This run uses the ASAP7 PDK with modified .lib files. The gates' delay, capacitance and power values were changed, so the results differ from those of the original ASAP7. The other PDK files (.lef, .gds, wire RC) are unchanged.

### config.mk
export PLATFORM = asap7
export DESIGN_NAME = conv_mac_array
export DESIGN_NICKNAME = d
export VERILOG_FILES = /design/src/rtl/conv_mac_array.sv
export SDC_FILE = /design/constraint.sdc
export NUM_CORES = 2
export LEC_CHECK = 0
export ABC_AREA = 1
export BUFFER_PORTS_ARGS = -buffer_cell BUFx2_ASAP7_75t_R
export CAP_MARGIN = 20
export CORE_ASPECT_RATIO = 0.75
export CORE_MARGIN = 3
export CORE_UTILIZATION = 45
export CORNER = WC
export CTS_BUF_LIST = BUFx2_ASAP7_75t_R
export DETAILED_ROUTE_END_ITERATION = 6
export PLACE_DENSITY = 0.64
export RECOVER_POWER = 100
export SYNTH_ARGS = -nofsm -noshare
export SYNTH_HDL_FRONTEND = slang
export SYNTH_SLANG_ARGS = --single-unit
export WC_NLDM_LIB_FILES = /design/modified/asap7sc7p5t_AO_RVT_SS_nldm_211120.lib /design/modified/asap7sc7p5t_INVBUF_RVT_SS_nldm_220122.lib /design/modified/asap7sc7p5t_OA_RVT_SS_nldm_211120.lib /design/modified/asap7sc7p5t_SIMPLE_RVT_SS_nldm_211120.lib /design/modified/asap7sc7p5t_SEQ_RVT_SS_nldm_220123.lib
### constraint.sdc
# times in ps, capacitances in fF
create_clock -name clk -period 1100 [get_ports clk]
set_clock_uncertainty 5 [all_clocks]
set_input_delay 165 -clock clk [delete_from_list [all_inputs] [get_ports clk]]
set_output_delay 165 -clock clk [all_outputs]
set_load 0.5 [all_outputs]
### src/rtl/conv_mac_array.sv
// conv_mac_array: LANES-wide signed MAC with a registered adder tree, window accumulator,
// optional partial-sum add, rescale and saturating output write.
module conv_mac_array #(
  parameter int DW    = 16,
  parameter int LANES = 4,
  parameter int ACC_W = 48,
  parameter int FRAC  = 8,
  parameter int OUT_W = 32
) (
  input  logic                  clk,
  input  logic                  rst,
  input  logic                  in_valid,
  input  logic                  in_last,
  input  logic [LANES*DW-1:0]   in_fm_data,
  input  logic [LANES*DW-1:0]   weight,
  input  logic                  psum_en,
  input  logic [OUT_W-1:0]      out_fm_rd_data,
  output logic                  out_fm_wr_ena,
  output logic [OUT_W-1:0]      out_fm_wr_data,
  output logic                  out_sat
);
  localparam int LG = $clog2(LANES);
  typedef struct packed {
    logic             v;
    logic             l;
    logic             p;
    logic [OUT_W-1:0] rd;
  } tag_t;
  logic signed [2*DW-1:0]  prod_d [LANES];
  logic signed [2*DW-1:0]  prod_q [LANES];
  logic signed [ACC_W-1:0] sum_d [LG][LANES];
  logic signed [ACC_W-1:0] sum_q [LG][LANES];
  tag_t                    tag_d [LG+1];
  tag_t                    tag_q [LG+1];
  tag_t                    tv;
  logic signed [ACC_W-1:0] acc_d, acc_q;
  logic                    first_d, first_q, fire_d, fire_q, ap_d, ap_q;
  logic [OUT_W-1:0]        ard_d, ard_q, wr_data_d, wr_data_q;
  logic                    wr_ena_d, wr_ena_q, sat_d, sat_q;
  logic signed [ACC_W:0]   tot, r;
  logic                    hi, lo;
  always_comb begin
    for (int i = 0; i < LANES; i++)
      prod_d[i] = (2*DW)'($signed(in_fm_data[i*DW +: DW])) * (2*DW)'($signed(weight[i*DW +: DW]));
    for (int k = 0; k < LG; k++)
      for (int j = 0; j < LANES; j++)
        sum_d[k][j] = '0;
    for (int j = 0; j < LANES/2; j++)
      sum_d[0][j] = ACC_W'(prod_q[2*j]) + ACC_W'(prod_q[2*j+1]);
    // level k only needs its first LANES>>(k+1) entries; the rest are don't-care
    for (int k = 1; k < LG; k++)
      for (int j = 0; j < LANES/2; j++)
        sum_d[k][j] = sum_q[k-1][2*j] + sum_q[k-1][2*j+1];
    tag_d[0] = {in_valid, in_valid & in_last, psum_en, out_fm_rd_data};
    for (int k = 0; k < LG; k++)
      tag_d[k+1] = tag_q[k];
    tv = tag_q[LG];
    acc_d = !tv.v ? acc_q : first_q ? sum_q[LG-1][0] : acc_q + sum_q[LG-1][0];
    first_d = tv.v ? tv.l : first_q;
    fire_d = tv.v & tv.l;
    ap_d = tv.p;
    ard_d = tv.rd;
    tot = {acc_q[ACC_W-1], acc_q} + (ap_q ? (ACC_W+1)'($signed(ard_q)) <<< FRAC : '0);
    r = tot >>> FRAC;
    hi = !r[ACC_W] && (|r[ACC_W-1:OUT_W-1]);
    lo = r[ACC_W] && !(&r[ACC_W-1:OUT_W-1]);
    wr_data_d = !fire_q ? wr_data_q : hi ? {1'b0, {(OUT_W-1){1'b1}}} : lo ? {1'b1, {(OUT_W-1){1'b0}}} : r[OUT_W-1:0];
    wr_ena_d = fire_q;
    sat_d = fire_q & (hi | lo);
  end
  always_ff @(posedge clk) begin
    if (rst) begin
      prod_q    <= '{default: '0};
      sum_q     <= '{default: '0};
      tag_q     <= '{default: '0};
      acc_q     <= '0;
      first_q   <= 1'b1;
      fire_q    <= 1'b0;
      ap_q      <= 1'b0;
      ard_q     <= '0;
      wr_data_q <= '0;
      wr_ena_q  <= 1'b0;
      sat_q     <= 1'b0;
    end else begin
      prod_q    <= prod_d;
      sum_q     <= sum_d;
      tag_q     <= tag_d;
      acc_q     <= acc_d;
      first_q   <= first_d;
      fire_q    <= fire_d;
      ap_q      <= ap_d;
      ard_q     <= ard_d;
      wr_data_q <= wr_data_d;
      wr_ena_q  <= wr_ena_d;
      sat_q     <= sat_d;
    end
  end
  assign out_fm_wr_ena  = wr_ena_q;
  assign out_fm_wr_data = wr_data_q;
  assign out_sat        = sat_q;
endmodule
### asap7_excerpts/config.mk
# From asap7/config.mk (excerpt)
# The design's config.mk overrides what is set with ?=.
export DONT_USE_CELLS          = *x1p*_ASAP7* *xp*_ASAP7*
export DONT_USE_CELLS          += SDF* ICG*
export IO_PLACER_H             ?= M4
export IO_PLACER_V             ?= M5
export MIN_ROUTING_LAYER       ?= M2
export MIN_CLK_ROUTING_LAYER   ?= M4
export MAX_ROUTING_LAYER       ?= M7
### asap7_excerpts/tech.lef
# From asap7/lef/asap7_tech_1x_201209.lef (excerpt)
LAYER M2
  TYPE ROUTING ;
  DIRECTION HORIZONTAL ;
  WIDTH 0.018 ;
  PITCH 0.045 0.036 ;
END M2
LAYER M3
  TYPE ROUTING ;
  DIRECTION VERTICAL ;
  PITCH 0.036 ;
  WIDTH 0.018 ;
END M3
LAYER M4
  TYPE ROUTING ;
  DIRECTION HORIZONTAL ;
  PITCH 0.048 ;
  WIDTH 0.024 ;
END M4
LAYER M5
  TYPE ROUTING ;
  DIRECTION VERTICAL ;
  PITCH 0.048 ;
  WIDTH 0.024 ;
END M5
LAYER M6
  TYPE ROUTING ;
  DIRECTION HORIZONTAL ;
  PITCH 0.064 ;
  WIDTH 0.032 ;
END M6
LAYER M7
  TYPE ROUTING ;
  DIRECTION VERTICAL ;
  PITCH 0.064 ;
  WIDTH 0.032 ;
  TYPE ROUTING ;
  DIRECTION VERTICAL ;
END M7
# From asap7/lef/asap7sc7p5t_28_R_1x_220121a.lef (excerpt)
SITE asap7sc7p5t
  CLASS CORE ;
  SIZE 0.054 BY 0.270 ;
END asap7sc7p5t
### asap7_excerpts/setRC.tcl
# From asap7/setRC.tcl (excerpt)
# Resistance in kohm and capacitance in fF, per um of wire. Final timing uses extracted values instead.
set_layer_rc -layer M2 -resistance 4.62311E-02 -capacitance 1.84542E-01
set_layer_rc -layer M3 -resistance 3.63251E-02 -capacitance 1.53955E-01
set_layer_rc -layer M4 -resistance 2.03083E-02 -capacitance 1.89434E-01
set_layer_rc -layer M5 -resistance 1.93005E-02 -capacitance 1.71593E-01
set_layer_rc -layer M6 -resistance 1.18619E-02 -capacitance 1.76146E-01
set_layer_rc -layer M7 -resistance 1.25311E-02 -capacitance 1.47030E-01
set_wire_rc -signal -resistance 3.23151E-02 -capacitance 1.73323E-01
set_wire_rc -clock -resistance 5.13971E-02 -capacitance 1.44549E-01
### asap7_excerpts/modified/cells.lib
/* modified .lib (not the original values) */
/* An excerpt, not the whole library; the values are the modified ones that the flow read. It holds,
   for a selection of cell families, the type with the most total area after synthesis. Some cells
   of the worst setup path after layout are included. Some of that path's arcs have their delay
   table, with only the index points near the path's slews and loads. Of an arc's conditions, only
   those that set its delay on the path are kept. The other tables are samples, cut to their first
   index points. All files have the units and conditions of the first. Other cells, attributes and
   tables are omitted. */
/* /design/modified/asap7sc7p5t_AO_RVT_SS_nldm_211120.lib (modified) */
library (asap7sc7p5t_AO_RVT_SS_nldm_211120) {
  delay_model : table_lookup;
  capacitive_load_unit (1,ff);
  leakage_power_unit : "1pW";
  time_unit : "1ps";
  voltage_unit : "1V";
  nom_voltage : 0.63;
  lu_table_template (delay_template_7x7_x1) {
    variable_1 : input_net_transition;
    variable_2 : total_output_net_capacitance;
  }
  cell (AO21x1_ASAP7_75t_R) {
    area : 0.08748;
    leakage_power () {
      value : 1100.94;
    }
    pin (Y) {
      direction : output;
      function : "(A1 * A2) + (B)";
      max_capacitance : 46.08;
    }
    pin (A1) {
      direction : input;
      capacitance : 0.643132;
    }
    pin (A2) {
      direction : input;
      capacitance : 0.660315;
    }
    pin (B) {
      direction : input;
      capacitance : 0.661426;
    }
  }
  cell (AOI21x1_ASAP7_75t_R) {
    area : 0.11664;
    pin (Y) {
      direction : output;
      function : "(!A1 * !B) + (!A2 * !B)";
      max_capacitance : 23.04;
      timing () {
        related_pin : "B";
        timing_sense : negative_unate;
        timing_type : combinational;
        when : "(A1 * !A2)";
        cell_fall (delay_template_7x7_x1) {
          index_1 ("160, 320");
          index_2 ("0.36, 0.72");
          values ( \
            "20.6294, 23.8556", \
            "28.7699, 33.1821" \
          );
        }
      }
    }
    pin (A1) {
      direction : input;
      capacitance : 1.28681;
    }
    pin (A2) {
      direction : input;
      capacitance : 1.10669;
    }
    pin (B) {
      direction : input;
      capacitance : 1.33294;
    }
  }
}
/* /design/modified/asap7sc7p5t_INVBUF_RVT_SS_nldm_220122.lib (modified) */
library (asap7sc7p5t_INVBUF_RVT_SS_nldm_211120) {
  lu_table_template (delay_template_7x7_x1) {
    variable_1 : input_net_transition;
    variable_2 : total_output_net_capacitance;
  }
  cell (BUFx2_ASAP7_75t_R) {
    area : 0.0729;
    leakage_power () {
      value : 1508.72;
    }
    pin (Y) {
      direction : output;
      function : "A";
      max_capacitance : 92.16;
      timing () {
        related_pin : "A";
        timing_sense : positive_unate;
        timing_type : combinational;
        cell_rise (delay_template_7x7_x1) {
          index_1 ("5, 10, 20, 40, 80, 160, 320");
          index_2 ("1.44, 2.88, 5.76, 11.52, 23.04, 46.08, 92.16");
          values ( \
            "23.1867, 28.2196, 37.3971, 55.145, 90.2655, 160.378, 300.471", \
            "24.989, 30.0443, 39.1275, 56.953, 91.997, 162.136, 302.291", \
            "28.4021, 33.4119, 42.5979, 60.3535, 95.5045, 165.62, 305.717", \
            "34.8669, 39.8961, 49.0907, 66.7666, 101.926, 172.056, 312.15", \
            "44.5488, 49.7197, 59.0347, 76.8352, 111.88, 182.004, 322.127", \
            "57.8843, 63.3715, 72.7574, 90.6651, 125.702, 195.694, 335.806", \
            "75.8477, 82.0511, 91.9987, 109.67, 144.737, 215.071, 355.278" \
          );
        }
      }
    }
    pin (A) {
      direction : input;
      capacitance : 0.54702;
    }
  }
  cell (INVx1_ASAP7_75t_R) {
    area : 0.04374;
    leakage_power () {
      value : 657.657;
    }
    pin (Y) {
      direction : output;
      function : "!A";
      max_capacitance : 46.08;
      timing () {
        related_pin : "A";
        timing_sense : negative_unate;
        timing_type : combinational;
        cell_rise (delay_template_7x7_x1) {
          index_1 ("5, 10");
          index_2 ("0.72, 1.44, 2.88");
          values ( \
            "5.96162, 8.77398, 14.3272", \
            "7.0233, 9.85506, 15.4147" \
          );
        }
      }
    }
    pin (A) {
      direction : input;
      capacitance : 0.694519;
    }
  }
}
/* /design/modified/asap7sc7p5t_OA_RVT_SS_nldm_211120.lib (modified) */
library (asap7sc7p5t_OA_RVT_SS_nldm_211120) {
  lu_table_template (delay_template_7x7_x1) {
    variable_1 : input_net_transition;
    variable_2 : total_output_net_capacitance;
  }
  cell (OA21x2_ASAP7_75t_R) {
    area : 0.10206;
    leakage_power () {
      value : 1672.11;
    }
    pin (Y) {
      direction : output;
      function : "(A1 * B) + (A2 * B)";
      max_capacitance : 92.16;
      timing () {
        related_pin : "B";
        timing_sense : positive_unate;
        timing_type : combinational;
        when : "(A1 * !A2)";
        cell_fall (delay_template_7x7_x1) {
          index_1 ("20, 40, 80");
          index_2 ("1.44, 2.88");
          values ( \
            "20.6587, 23.7126", \
            "25.3764, 28.4593", \
            "32.3194, 35.5885" \
          );
        }
      }
    }
    pin (A1) {
      direction : input;
      capacitance : 0.492485;
    }
    pin (A2) {
      direction : input;
      capacitance : 0.521207;
    }
    pin (B) {
      direction : input;
      capacitance : 0.510344;
    }
  }
}
/* /design/modified/asap7sc7p5t_SIMPLE_RVT_SS_nldm_211120.lib (modified) */
library (asap7sc7p5t_SIMPLE_RVT_SS_nldm_211120) {
  lu_table_template (delay_template_7x7_x1) {
    variable_1 : input_net_transition;
    variable_2 : total_output_net_capacitance;
  }
  power_lut_template (power_template_7x7_x1) {
    variable_1 : input_transition_time;
    variable_2 : total_output_net_capacitance;
  }
  cell (AND2x2_ASAP7_75t_R) {
    area : 0.08748;
    leakage_power () {
      value : 2145.54;
    }
    pin (Y) {
      direction : output;
      function : "(A * B)";
      max_capacitance : 92.16;
      timing () {
        related_pin : "A";
        timing_sense : positive_unate;
        timing_type : combinational;
        cell_rise (delay_template_7x7_x1) {
          index_1 ("5, 10, 20");
          index_2 ("1.44, 2.88, 5.76");
          values ( \
            "30.3148, 36.3933, 47.0993", \
            "31.8425, 37.9179, 48.6314", \
            "34.6488, 40.7054, 51.4155" \
          );
        }
      }
    }
    pin (A) {
      direction : input;
      capacitance : 0.492246;
    }
    pin (B) {
      direction : input;
      capacitance : 0.539427;
    }
  }
  cell (FAx1_ASAP7_75t_R) {
    area : 0.20412;
    leakage_power () {
      value : 2213.03;
    }
    pin (CON) {
      direction : output;
      function : "(!A * !B) + (!A * !CI) + (!B * !CI)";
      max_capacitance : 46.08;
      timing () {
        related_pin : "A";
        timing_sense : negative_unate;
        timing_type : combinational;
        cell_rise (delay_template_7x7_x1) {
          index_1 ("5, 10");
          index_2 ("0.72, 1.44");
          values ( \
            "17.1242, 22.6024", \
            "18.1245, 23.6195" \
          );
        }
      }
      internal_power () {
        related_pin : "CI";
        when : "(!A * B)";
        rise_power (power_template_7x7_x1) {
          index_1 ("5, 10, 20");
          index_2 ("0.72, 1.44");
          values ( \
            "0.195197, 0.195892", \
            "0.194007, 0.195208", \
            "0.190984, 0.19248" \
          );
        }
      }
    }
    pin (SN) {
      direction : output;
      function : "(A * B * !CI) + (A * !B * CI) + (!A * B * CI) + (!A * !B * !CI)";
      max_capacitance : 46.08;
    }
    pin (A) {
      direction : input;
      capacitance : 1.73186;
    }
    pin (B) {
      direction : input;
      capacitance : 1.89496;
    }
    pin (CI) {
      direction : input;
      capacitance : 1.43798;
    }
  }
  cell (NAND2x1_ASAP7_75t_R) {
    area : 0.08748;
    leakage_power () {
      value : 540.547;
    }
    pin (Y) {
      direction : output;
      function : "(!A) + (!B)";
      max_capacitance : 46.08;
      timing () {
        related_pin : "A";
        timing_sense : negative_unate;
        timing_type : combinational;
        cell_rise (delay_template_7x7_x1) {
          index_1 ("5, 10, 20");
          index_2 ("0.72, 1.44");
          values ( \
            "13.8885, 18.2924", \
            "15.414, 19.8557", \
            "18.6964, 23.1111" \
          );
        }
      }
    }
    pin (A) {
      direction : input;
      capacitance : 0.82316;
    }
    pin (B) {
      direction : input;
      capacitance : 0.822755;
    }
  }
  cell (NOR2x1_ASAP7_75t_R) {
    area : 0.08748;
    leakage_power () {
      value : 1190.23;
    }
    pin (Y) {
      direction : output;
      function : "(!A * !B)";
      max_capacitance : 46.08;
      timing () {
        related_pin : "A";
        timing_sense : negative_unate;
        timing_type : combinational;
        cell_rise (delay_template_7x7_x1) {
          index_1 ("5, 10");
          index_2 ("0.72, 1.44");
          values ( \
            "7.94848, 10.599", \
            "8.87878, 11.549" \
          );
        }
      }
      internal_power () {
        related_pin : "B";
        rise_power (power_template_7x7_x1) {
          index_1 ("5, 10, 20");
          index_2 ("0.72, 1.44, 2.88");
          values ( \
            "0.270385, 0.27432, 0.276481", \
            "0.263136, 0.267856, 0.271805", \
            "0.257287, 0.261127, 0.267022" \
          );
        }
      }
    }
    pin (A) {
      direction : input;
      capacitance : 0.82738;
    }
    pin (B) {
      direction : input;
      capacitance : 0.840976;
    }
  }
  cell (OR3x1_ASAP7_75t_R) {
    area : 0.08748;
    leakage_power () {
      value : 853.235;
    }
    pin (Y) {
      direction : output;
      function : "(A) + (B) + (C)";
      max_capacitance : 46.08;
      timing () {
        related_pin : "A";
        timing_sense : positive_unate;
        timing_type : combinational;
        cell_rise (delay_template_7x7_x1) {
          index_1 ("5, 10, 20");
          index_2 ("0.72, 1.44, 2.88");
          values ( \
            "17.5182, 21.9562, 30.4603", \
            "19.1064, 23.5662, 32.1104", \
            "22.2735, 26.7097, 35.1568" \
          );
        }
      }
    }
    pin (A) {
      direction : input;
      capacitance : 0.593113;
    }
    pin (B) {
      direction : input;
      capacitance : 0.551775;
    }
    pin (C) {
      direction : input;
      capacitance : 0.552338;
    }
  }
  cell (XOR2x2_ASAP7_75t_R) {
    area : 0.16038;
    leakage_power () {
      value : 3061.12;
    }
    pin (Y) {
      direction : output;
      function : "(A * !B) + (!A * B)";
      max_capacitance : 92.16;
      timing () {
        related_pin : "A";
        timing_sense : positive_unate;
        timing_type : combinational;
        when : "!B";
        cell_rise (delay_template_7x7_x1) {
          index_1 ("5, 10, 20");
          index_2 ("1.44, 2.88");
          values ( \
            "21.0578, 24.95", \
            "21.9863, 25.8702", \
            "23.5858, 27.4696" \
          );
        }
      }
    }
    pin (A) {
      direction : input;
      capacitance : 0.906563;
    }
    pin (B) {
      direction : input;
      capacitance : 0.964237;
    }
  }
}
/* /design/modified/asap7sc7p5t_SEQ_RVT_SS_nldm_220123.lib (modified) */
library (asap7sc7p5t_SEQ_RVT_SS_nldm_220123) {
  lu_table_template (delay_template_7x7) {
    variable_1 : input_net_transition;
    variable_2 : total_output_net_capacitance;
  }
  power_lut_template (passive_power_template_7x1) {
    variable_1 : input_transition_time;
  }
  cell (DFFHQNx1_ASAP7_75t_R) {
    area : 0.2916;
    leakage_power () {
      value : 2424.14;
    }
    pin (QN) {
      direction : output;
      function : "IQN";
      max_capacitance : 46.08;
      timing () {
        related_pin : "CLK";
        timing_sense : non_unate;
        timing_type : rising_edge;
        cell_rise (delay_template_7x7) {
          index_1 ("5, 10, 20");
          index_2 ("0.72, 1.44");
          values ( \
            "48.9144, 54.3396", \
            "50.1974, 55.6189", \
            "52.8103, 58.2284" \
          );
        }
      }
    }
    pin (CLK) {
      direction : input;
      capacitance : 0.437705;
      internal_power () {
        when : "(!D * !QN)";
        fall_power (passive_power_template_7x1) {
          index_1 ("5, 10");
          values ( \
            "0.487406, 0.485135" \
          );
        }
      }
    }
    pin (D) {
      direction : input;
      capacitance : 0.514231;
    }
    ff (IQN,IQNN) {
      clocked_on : "CLK";
      next_state : "!D";
    }
  }
}
The following results are with the modified .lib, not the original.
## The excerpt's cells in the synthesized netlist

Instances and area:

| cell type | number | area of all instances (sq um) |
|---|---|---|
| FAx1 | 945 | 192.893 |
| NOR2x1 | 2064 | 180.559 |
| DFFHQNx1 | 450 | 131.220 |
| INVx1 | 2279 | 99.683 |
| XOR2x2 | 486 | 77.945 |
| AO21x1 | 398 | 34.817 |
| AND2x2 | 365 | 31.930 |
| AOI21x1 | 251 | 29.277 |
| OA21x2 | 233 | 23.780 |
| BUFx2 | 217 | 15.819 |
| NAND2x1 | 162 | 14.172 |
| OR3x1 | 48 | 4.199 |
| other types (30) | 648 | 86.328 |
| total | 8546 | 922.622 |

## Worst setup path after layout, arc by arc

Loads are pin plus wire capacitance. Wire resistance can move a delay away from a plain table lookup.

| launch | value |
|---|---|
| kind | input port to flip-flop |
| input arrival | 165.0 ps |

Arc by arc:

| cell type | timing arc | edge in and out | wire delay to the input (ps) | slew at the input (ps) | fanout | load capacitance (fF) | arc delay (ps) | output arrival (ps) |
|---|---|---|---|---|---|---|---|---|
| BUFx2 | A -> Y | rise -> rise | 0.1 | 0.3 | 1 | 0.68 | 18.8 | 183.9 |
| BUFx2 | A -> Y | rise -> rise | 0.1 | 10.9 | 42 | 42.61 | 139.0 | 323.0 |
| BUFx2 | A -> Y | rise -> rise | 25.2 | 327.5 | 47 | 54.51 | 232.3 | 580.5 |
| BUFx2 | A -> Y | rise -> rise | 20.5 | 406.3 | 69 | 82.63 | 310.7 | 911.8 |
| AOI21x1 | B -> Y | rise -> fall | 67.2 | 646.2 | 1 | 0.62 | 50.2 | 1029.2 |
| OA21x2 | B -> Y | fall -> fall | 0.0 | 70.2 | 1 | 1.06 | 29.8 | 1059.0 |

| at the end point | value |
|---|---|
| data arrival time | 1059.2 ps |
| required time | 1258.9 ps |
| setup slack | 199.7 ps |

The following results are with the modified .lib, not the original.
==> flow_summary.html <==
<table>
<tr><th>Metric</th><th>Value</th></tr>
<tr><th colspan="2">Finish</th></tr>
<tr><td>Net count reported at finish</td><td>a little under 10000</td></tr>
<tr><td>Filler cell count in the final layout</td><td>approximately 11000</td></tr>
<tr><td>Seq. cell area</td><td>around 130 um2</td></tr>
<tr><td>Number of antenna cells inserted</td><td>0</td></tr>
<tr><td>Final Instance Count excl. Fillers</td><td>slightly above 9000</td></tr>
<tr><td>Footprint of the multi-input gates</td><td>673 um2</td></tr>
<tr><td>Fraction of layout instances using a drive strength above 1</td><td>~20%</td></tr>
<tr><td>Area overhead of the layout relative to synthesis</td><td>2.77%</td></tr>
<tr><td>Post-layout instance area</td><td>roughly 950 um2</td></tr>
<tr><th colspan="2">Worst setup path</th></tr>
<tr><td>Cell family with most CP delay</td><td>buffers and inverters</td></tr>
<tr><td>Register-to-Register Path Depth</td><td>24</td></tr>
<tr><td>Largest incremental delay on the critical path</td><td>around 310 ps</td></tr>
<tr><td>Capturing element type of the critical path</td><td>register</td></tr>
<tr><td>Data arrival time of the critical path</td><td>roughly 1100 ps</td></tr>
<tr><td>Cell chain of the critical path</td><td>BUFx2, BUFx2, BUFx2, BUFx2, AOI21x1, OA21x2</td></tr>
<tr><td>Top fanout value on the critical path</td><td>between 60 and 70</td></tr>
<tr><td>Buffers &amp; Inverters on Critical Path</td><td>4</td></tr>
<tr><td>Most common cell type on the critical path</td><td>BUFx2_ASAP7_75t_R</td></tr>
<tr><td>CP Data Required Time</td><td>approximately 1300 ps</td></tr>
<tr><td>Startpoint kind of the worst setup timing path</td><td>primary input</td></tr>
<tr><td>Kind of critical path</td><td>primary input to register</td></tr>
<tr><td>Slowest stage cell on the critical path</td><td>BUFx2_ASAP7_75t_R</td></tr>
<tr><td>Logic depth of the worst setup path including buffers</td><td>6</td></tr>
<tr><th colspan="2">Global routing</th></tr>
<tr><td>M4 routing resource usage after global routing</td><td>2.10%</td></tr>
<tr><td>Wire length of the first global-routing pass</td><td>approximately 30000 um</td></tr>
<tr><td>Pin count of the biggest net entering global routing</td><td>80</td></tr>
<tr><td>Via count of the first global-routing pass</td><td>approximately 59000</td></tr>
<tr><td>Most congested layer reported by global routing</td><td>M2</td></tr>
<tr><td>Total track usage</td><td>8.48%</td></tr>
<tr><td>M3 Usage GRT</td><td>about 16%</td></tr>
<tr><td>Total congestion overflow after global routing</td><td>0</td></tr>
<tr><td>M2 usage</td><td>between 20% and 30%</td></tr>
<tr><th colspan="2">Routing</th></tr>
<tr><td>Routed wire length</td><td>~18000 um</td></tr>
<tr><td>Iteration count of the initial detailed-routing pass</td><td>5</td></tr>
<tr><td>Total vias in the final route</td><td>between 60000 and 70000</td></tr>
<tr><td>Average vias per placed instance</td><td>6.62</td></tr>
<tr><td>Post-route DRC violation count</td><td>0</td></tr>
<tr><td>DR iter-0 viols</td><td>approximately 1300</td></tr>
<tr><td>Routed Antenna Nets</td><td>0</td></tr>
<tr><td>Post-DR wirelength/cell</td><td>approximately 2 um</td></tr>
<tr><th colspan="2">Placed design</th></tr>
<tr><td>Number of buffers added on ports</td><td>198</td></tr>
<tr><td>DP Cell Count</td><td>9014</td></tr>
<tr><td>Routability congestion estimate from global placement</td><td>about 0.59</td></tr>
<tr><td>Hpwl dp</td><td>between 15000 and 20000 um</td></tr>
<tr><td>Placed Instance Area</td><td>~940 um2</td></tr>
<tr><th colspan="2">CTS</th></tr>
<tr><td>Post-CTS setup repair buffer count</td><td>0</td></tr>
<tr><td>Worst skew pair latency</td><td>185 ps</td></tr>
<tr><td>CTS clock-pin slew for the worst setup and hold paths</td><td>40 ps</td></tr>
<tr><td>H-tree levels</td><td>3</td></tr>
<tr><td>Library cell used as clock root buffer</td><td>BUFx2_ASAP7_75t_R</td></tr>
<tr><td>Sink count of the clock tree</td><td>450</td></tr>
<tr><td>Clock buffers created by TritonCTS</td><td>76</td></tr>
<tr><td>TritonCTS clock tree</td><td>built</td></tr>
<tr><td>Maximum clock insertion buffer count</td><td>3</td></tr>
<tr><th colspan="2">Timing</th></tr>
<tr><td># setup viols final</td><td>0</td></tr>
<tr><td>Number of max-slew violations in the final report</td><td>400</td></tr>
<tr><td>Final Hold Violating Endpoints</td><td>0</td></tr>
<tr><td>Peak clock frequency supported by timing</td><td>between 1 and 1.5 GHz</td></tr>
<tr><td>RSZ-0062 raised after global routing</td><td>no</td></tr>
<tr><td>Final Cycle Share</td><td>around four fifths</td></tr>
<tr><td>Worst slew slack as a fraction of its limit</td><td>-124%</td></tr>
<tr><td>Clock period minus worst slack</td><td>900 ps</td></tr>
<tr><td>Worst slew pin tran</td><td>717 ps</td></tr>
<tr><td>Total negative slack for setup checks</td><td>0 ps</td></tr>
<tr><th colspan="2">Yosys</th></tr>
<tr><td>Top cell type by total area after synthesis</td><td>FAx1_ASAP7_75t_R</td></tr>
<tr><td>Top cells by area in the synthesized netlist</td><td>FAx1_ASAP7_75t_R 21%, NOR2x1_ASAP7_75t_R 20%, DFFHQNx1_ASAP7_75t_R 14%, INVx1_ASAP7_75t_R 11%, XOR2x2_ASAP7_75t_R 8.4%</td></tr>
<tr><td>Post-Synthesis Net Count</td><td>around 9700</td></tr>
<tr><td>Dominant synthesized flop cell</td><td>DFFHQNx1_ASAP7_75t_R</td></tr>
<tr><td>Sequential share of the synthesized area</td><td>14.2%</td></tr>
<tr><td>Fraction of the mapped netlist area in compound gates</td><td>a little over an eighth</td></tr>
<tr><td>Mean instance size in the synthesized netlist</td><td>between 0.1 and 0.15 um2</td></tr>
<tr><td>Post-synth design cell area</td><td>around 920 um2</td></tr>
<tr><td>Post-synthesis share of cell area spent on full adders, half adders and majority gates</td><td>21.7%</td></tr>
<tr><td>Mapped Cells</td><td>approximately 8500</td></tr>
<tr><td>Post-synthesis cell type count</td><td>42</td></tr>
<tr><td>Main combinational cell family by area after synthesis</td><td>simple AND/OR/NAND/NOR gates</td></tr>
<tr><td>YS warnings</td><td>1</td></tr>
<tr><td>Xor and xnor area share after synthesis</td><td>between 10 and 15%</td></tr>
<tr><td>Number of flip-flops and latches in the synthesized netlist</td><td>450</td></tr>
<tr><td>Fraction of the mapped netlist area in simple logic gates</td><td>between 20% and 30%</td></tr>
<tr><td>Proportion of register bits with asynchronous set or reset after synthesis</td><td>0%</td></tr>
<tr><td>Area share of the largest cell type after synthesis</td><td>20.9%</td></tr>
<tr><th colspan="2">Floorplanning</th></tr>
<tr><td>Die width</td><td>around 58 um</td></tr>
<tr><td>Number of standard-cell rows in the floorplan</td><td>approximately 140</td></tr>
<tr><td>Overall die height</td><td>45.2 um</td></tr>
<tr><td>Count of pins on the block boundary</td><td>~200</td></tr>
<tr><td>DIE AREA</td><td>2640 um2</td></tr>
<tr><td>Starting density of the core</td><td>45.4%</td></tr>
<tr><td>Core area</td><td>2030 um2</td></tr>
<tr><th colspan="2">Worst hold path</th></tr>
<tr><td>Number of stages on the worst hold path</td><td>1</td></tr>
<tr><td>Worst hold path class</td><td>register to register</td></tr>
<tr><th colspan="2">Outcome</th></tr>
<tr><td>Failing checks</td><td>max-capacitance violations, max-slew violations</td></tr>
<tr><td>Result of the run</td><td>finished with violations</td></tr>
<tr><th colspan="2">Flow run</th></tr>
<tr><td>Max-Cap Viols</td><td>1</td></tr>
</table>
==> what timing repair did <==
action / 4_1_cts / 5_1_grt
hold endpoints to repair: 30 / 9
hold buffers: 30 / 6
setup endpoints to repair: 0 / 0
gates resized for setup: 0 / 0
==> layout make-up <==
type,count,area share (%)
multi-input combinational,5578,71.0
sequential,450,13.8
inverter,2281,10.5
timing repair buffer,307,2.37
tap,434,1.33
clock buffer,103,0.792
clock inverter,30,0.163
==> state kept, by name, summed over array words and instances (netlist names) <==
register        flops
tag_q               2
ap_q                1
prod_q            128
out_fm_wr_ena       1
tag_d              70
ap_d                1
fire_q              1
acc_q              48
first_q             1
ard_d              32
ard_q              32
sum_q             100
out_fm_wr_data     32
out_sat             1
==> per-stage QoR <==
step	setup slack [ps]	hold slack (ps)	utilization [%]
floorplan	127	40.1	-
finish	200	25.9	46.7
global placement	101	40.8	46.2
CTS	219	0.496	46.7
global route	173	3.46	46.7
detailed placement	84.2	40.5	46.2
==> synth_stat cells (4+ instances only) <==
master and n:
AOI21x1_ASAP7_75t_R 251, INVx1_ASAP7_75t_R 2279, AND2x2_ASAP7_75t_R 365, XNOR2x2_ASAP7_75t_R 148, MAJx2_ASAP7_75t_R 53, AOI22x1_ASAP7_75t_R 11, OAI21x1_ASAP7_75t_R 171, DFFHQNx1_ASAP7_75t_R 450
AOI211x1_ASAP7_75t_R 4, AO21x1_ASAP7_75t_R 398, OA211x2_ASAP7_75t_R 18, BUFx6f_ASAP7_75t_R 6, NOR2x2_ASAP7_75t_R 32, NOR2x1_ASAP7_75t_R 2064, BUFx2_ASAP7_75t_R 217, OR3x1_ASAP7_75t_R 48
XOR2x2_ASAP7_75t_R 486, AND3x1_ASAP7_75t_R 70, NOR3x1_ASAP7_75t_R 33, AOI221x1_ASAP7_75t_R 17, NAND2x1_ASAP7_75t_R 162, OAI22x1_ASAP7_75t_R 4, OR2x2_ASAP7_75t_R 8, FAx1_ASAP7_75t_R 945
OA21x2_ASAP7_75t_R 233, AO32x1_ASAP7_75t_R 24, BUFx3_ASAP7_75t_R 6, AO221x1_ASAP7_75t_R 19
==> layout by cell type (no fill, tap or decap), drive strengths merged, types with 53 or more instances in the layout <==
| cell type | netlist | layout |
|---|---|---|
| MAJ | 53 | 53 |
| NAND2 | 163 | 163 |
| AND2 | 365 | 365 |
| XNOR2 | 148 | 148 |
| AOI21 | 251 | 251 |
| FA | 945 | 945 |
| XOR2 | 487 | 487 |
| INV | 2281 | 2311 |
| AND3 | 73 | 73 |
| OAI21 | 171 | 171 |
| DFFHQN | 450 | 450 |
| NOR2 | 2096 | 2096 |
| AO21 | 398 | 398 |
| OA21 | 233 | 233 |
| BUF | 237 | 410 |
==> kinds of logic (layout without fill, tap and decap cells) <==
family	after synthesis	in the layout
adders and majority gates	998	998
and+or+nand+nor	2793	2793
DFF	450	450
xor gates and xnor gates	635	635
AOI/OAI and AO/OA	1152	1152
buffers and inverters	2518	2721
==> final timing paths <==
path                                from            endpoint  slack (ps)
worst min-delay path            ard_d[2]            ard_q[2]          26
worst min register to register  ard_d[2]            ard_q[2]          26
worst max register to register      ap_q  out_fm_wr_data[10]         216
worst max-delay path                 rst          prod_q[60]         200
==> per-layer routing <==
metal	vias up	wire length, um	share of wire [%]
M7	-	0	0
M2	34300	7540	41
M5	4	436	2.4
M1	23100	-	-
M3	3045	8550	46
M4	291	1870	10
M6	0	0	0
Power is not shown: default switching activity piles up to over one toggle a cycle in this logic, so the estimate is an artifact.
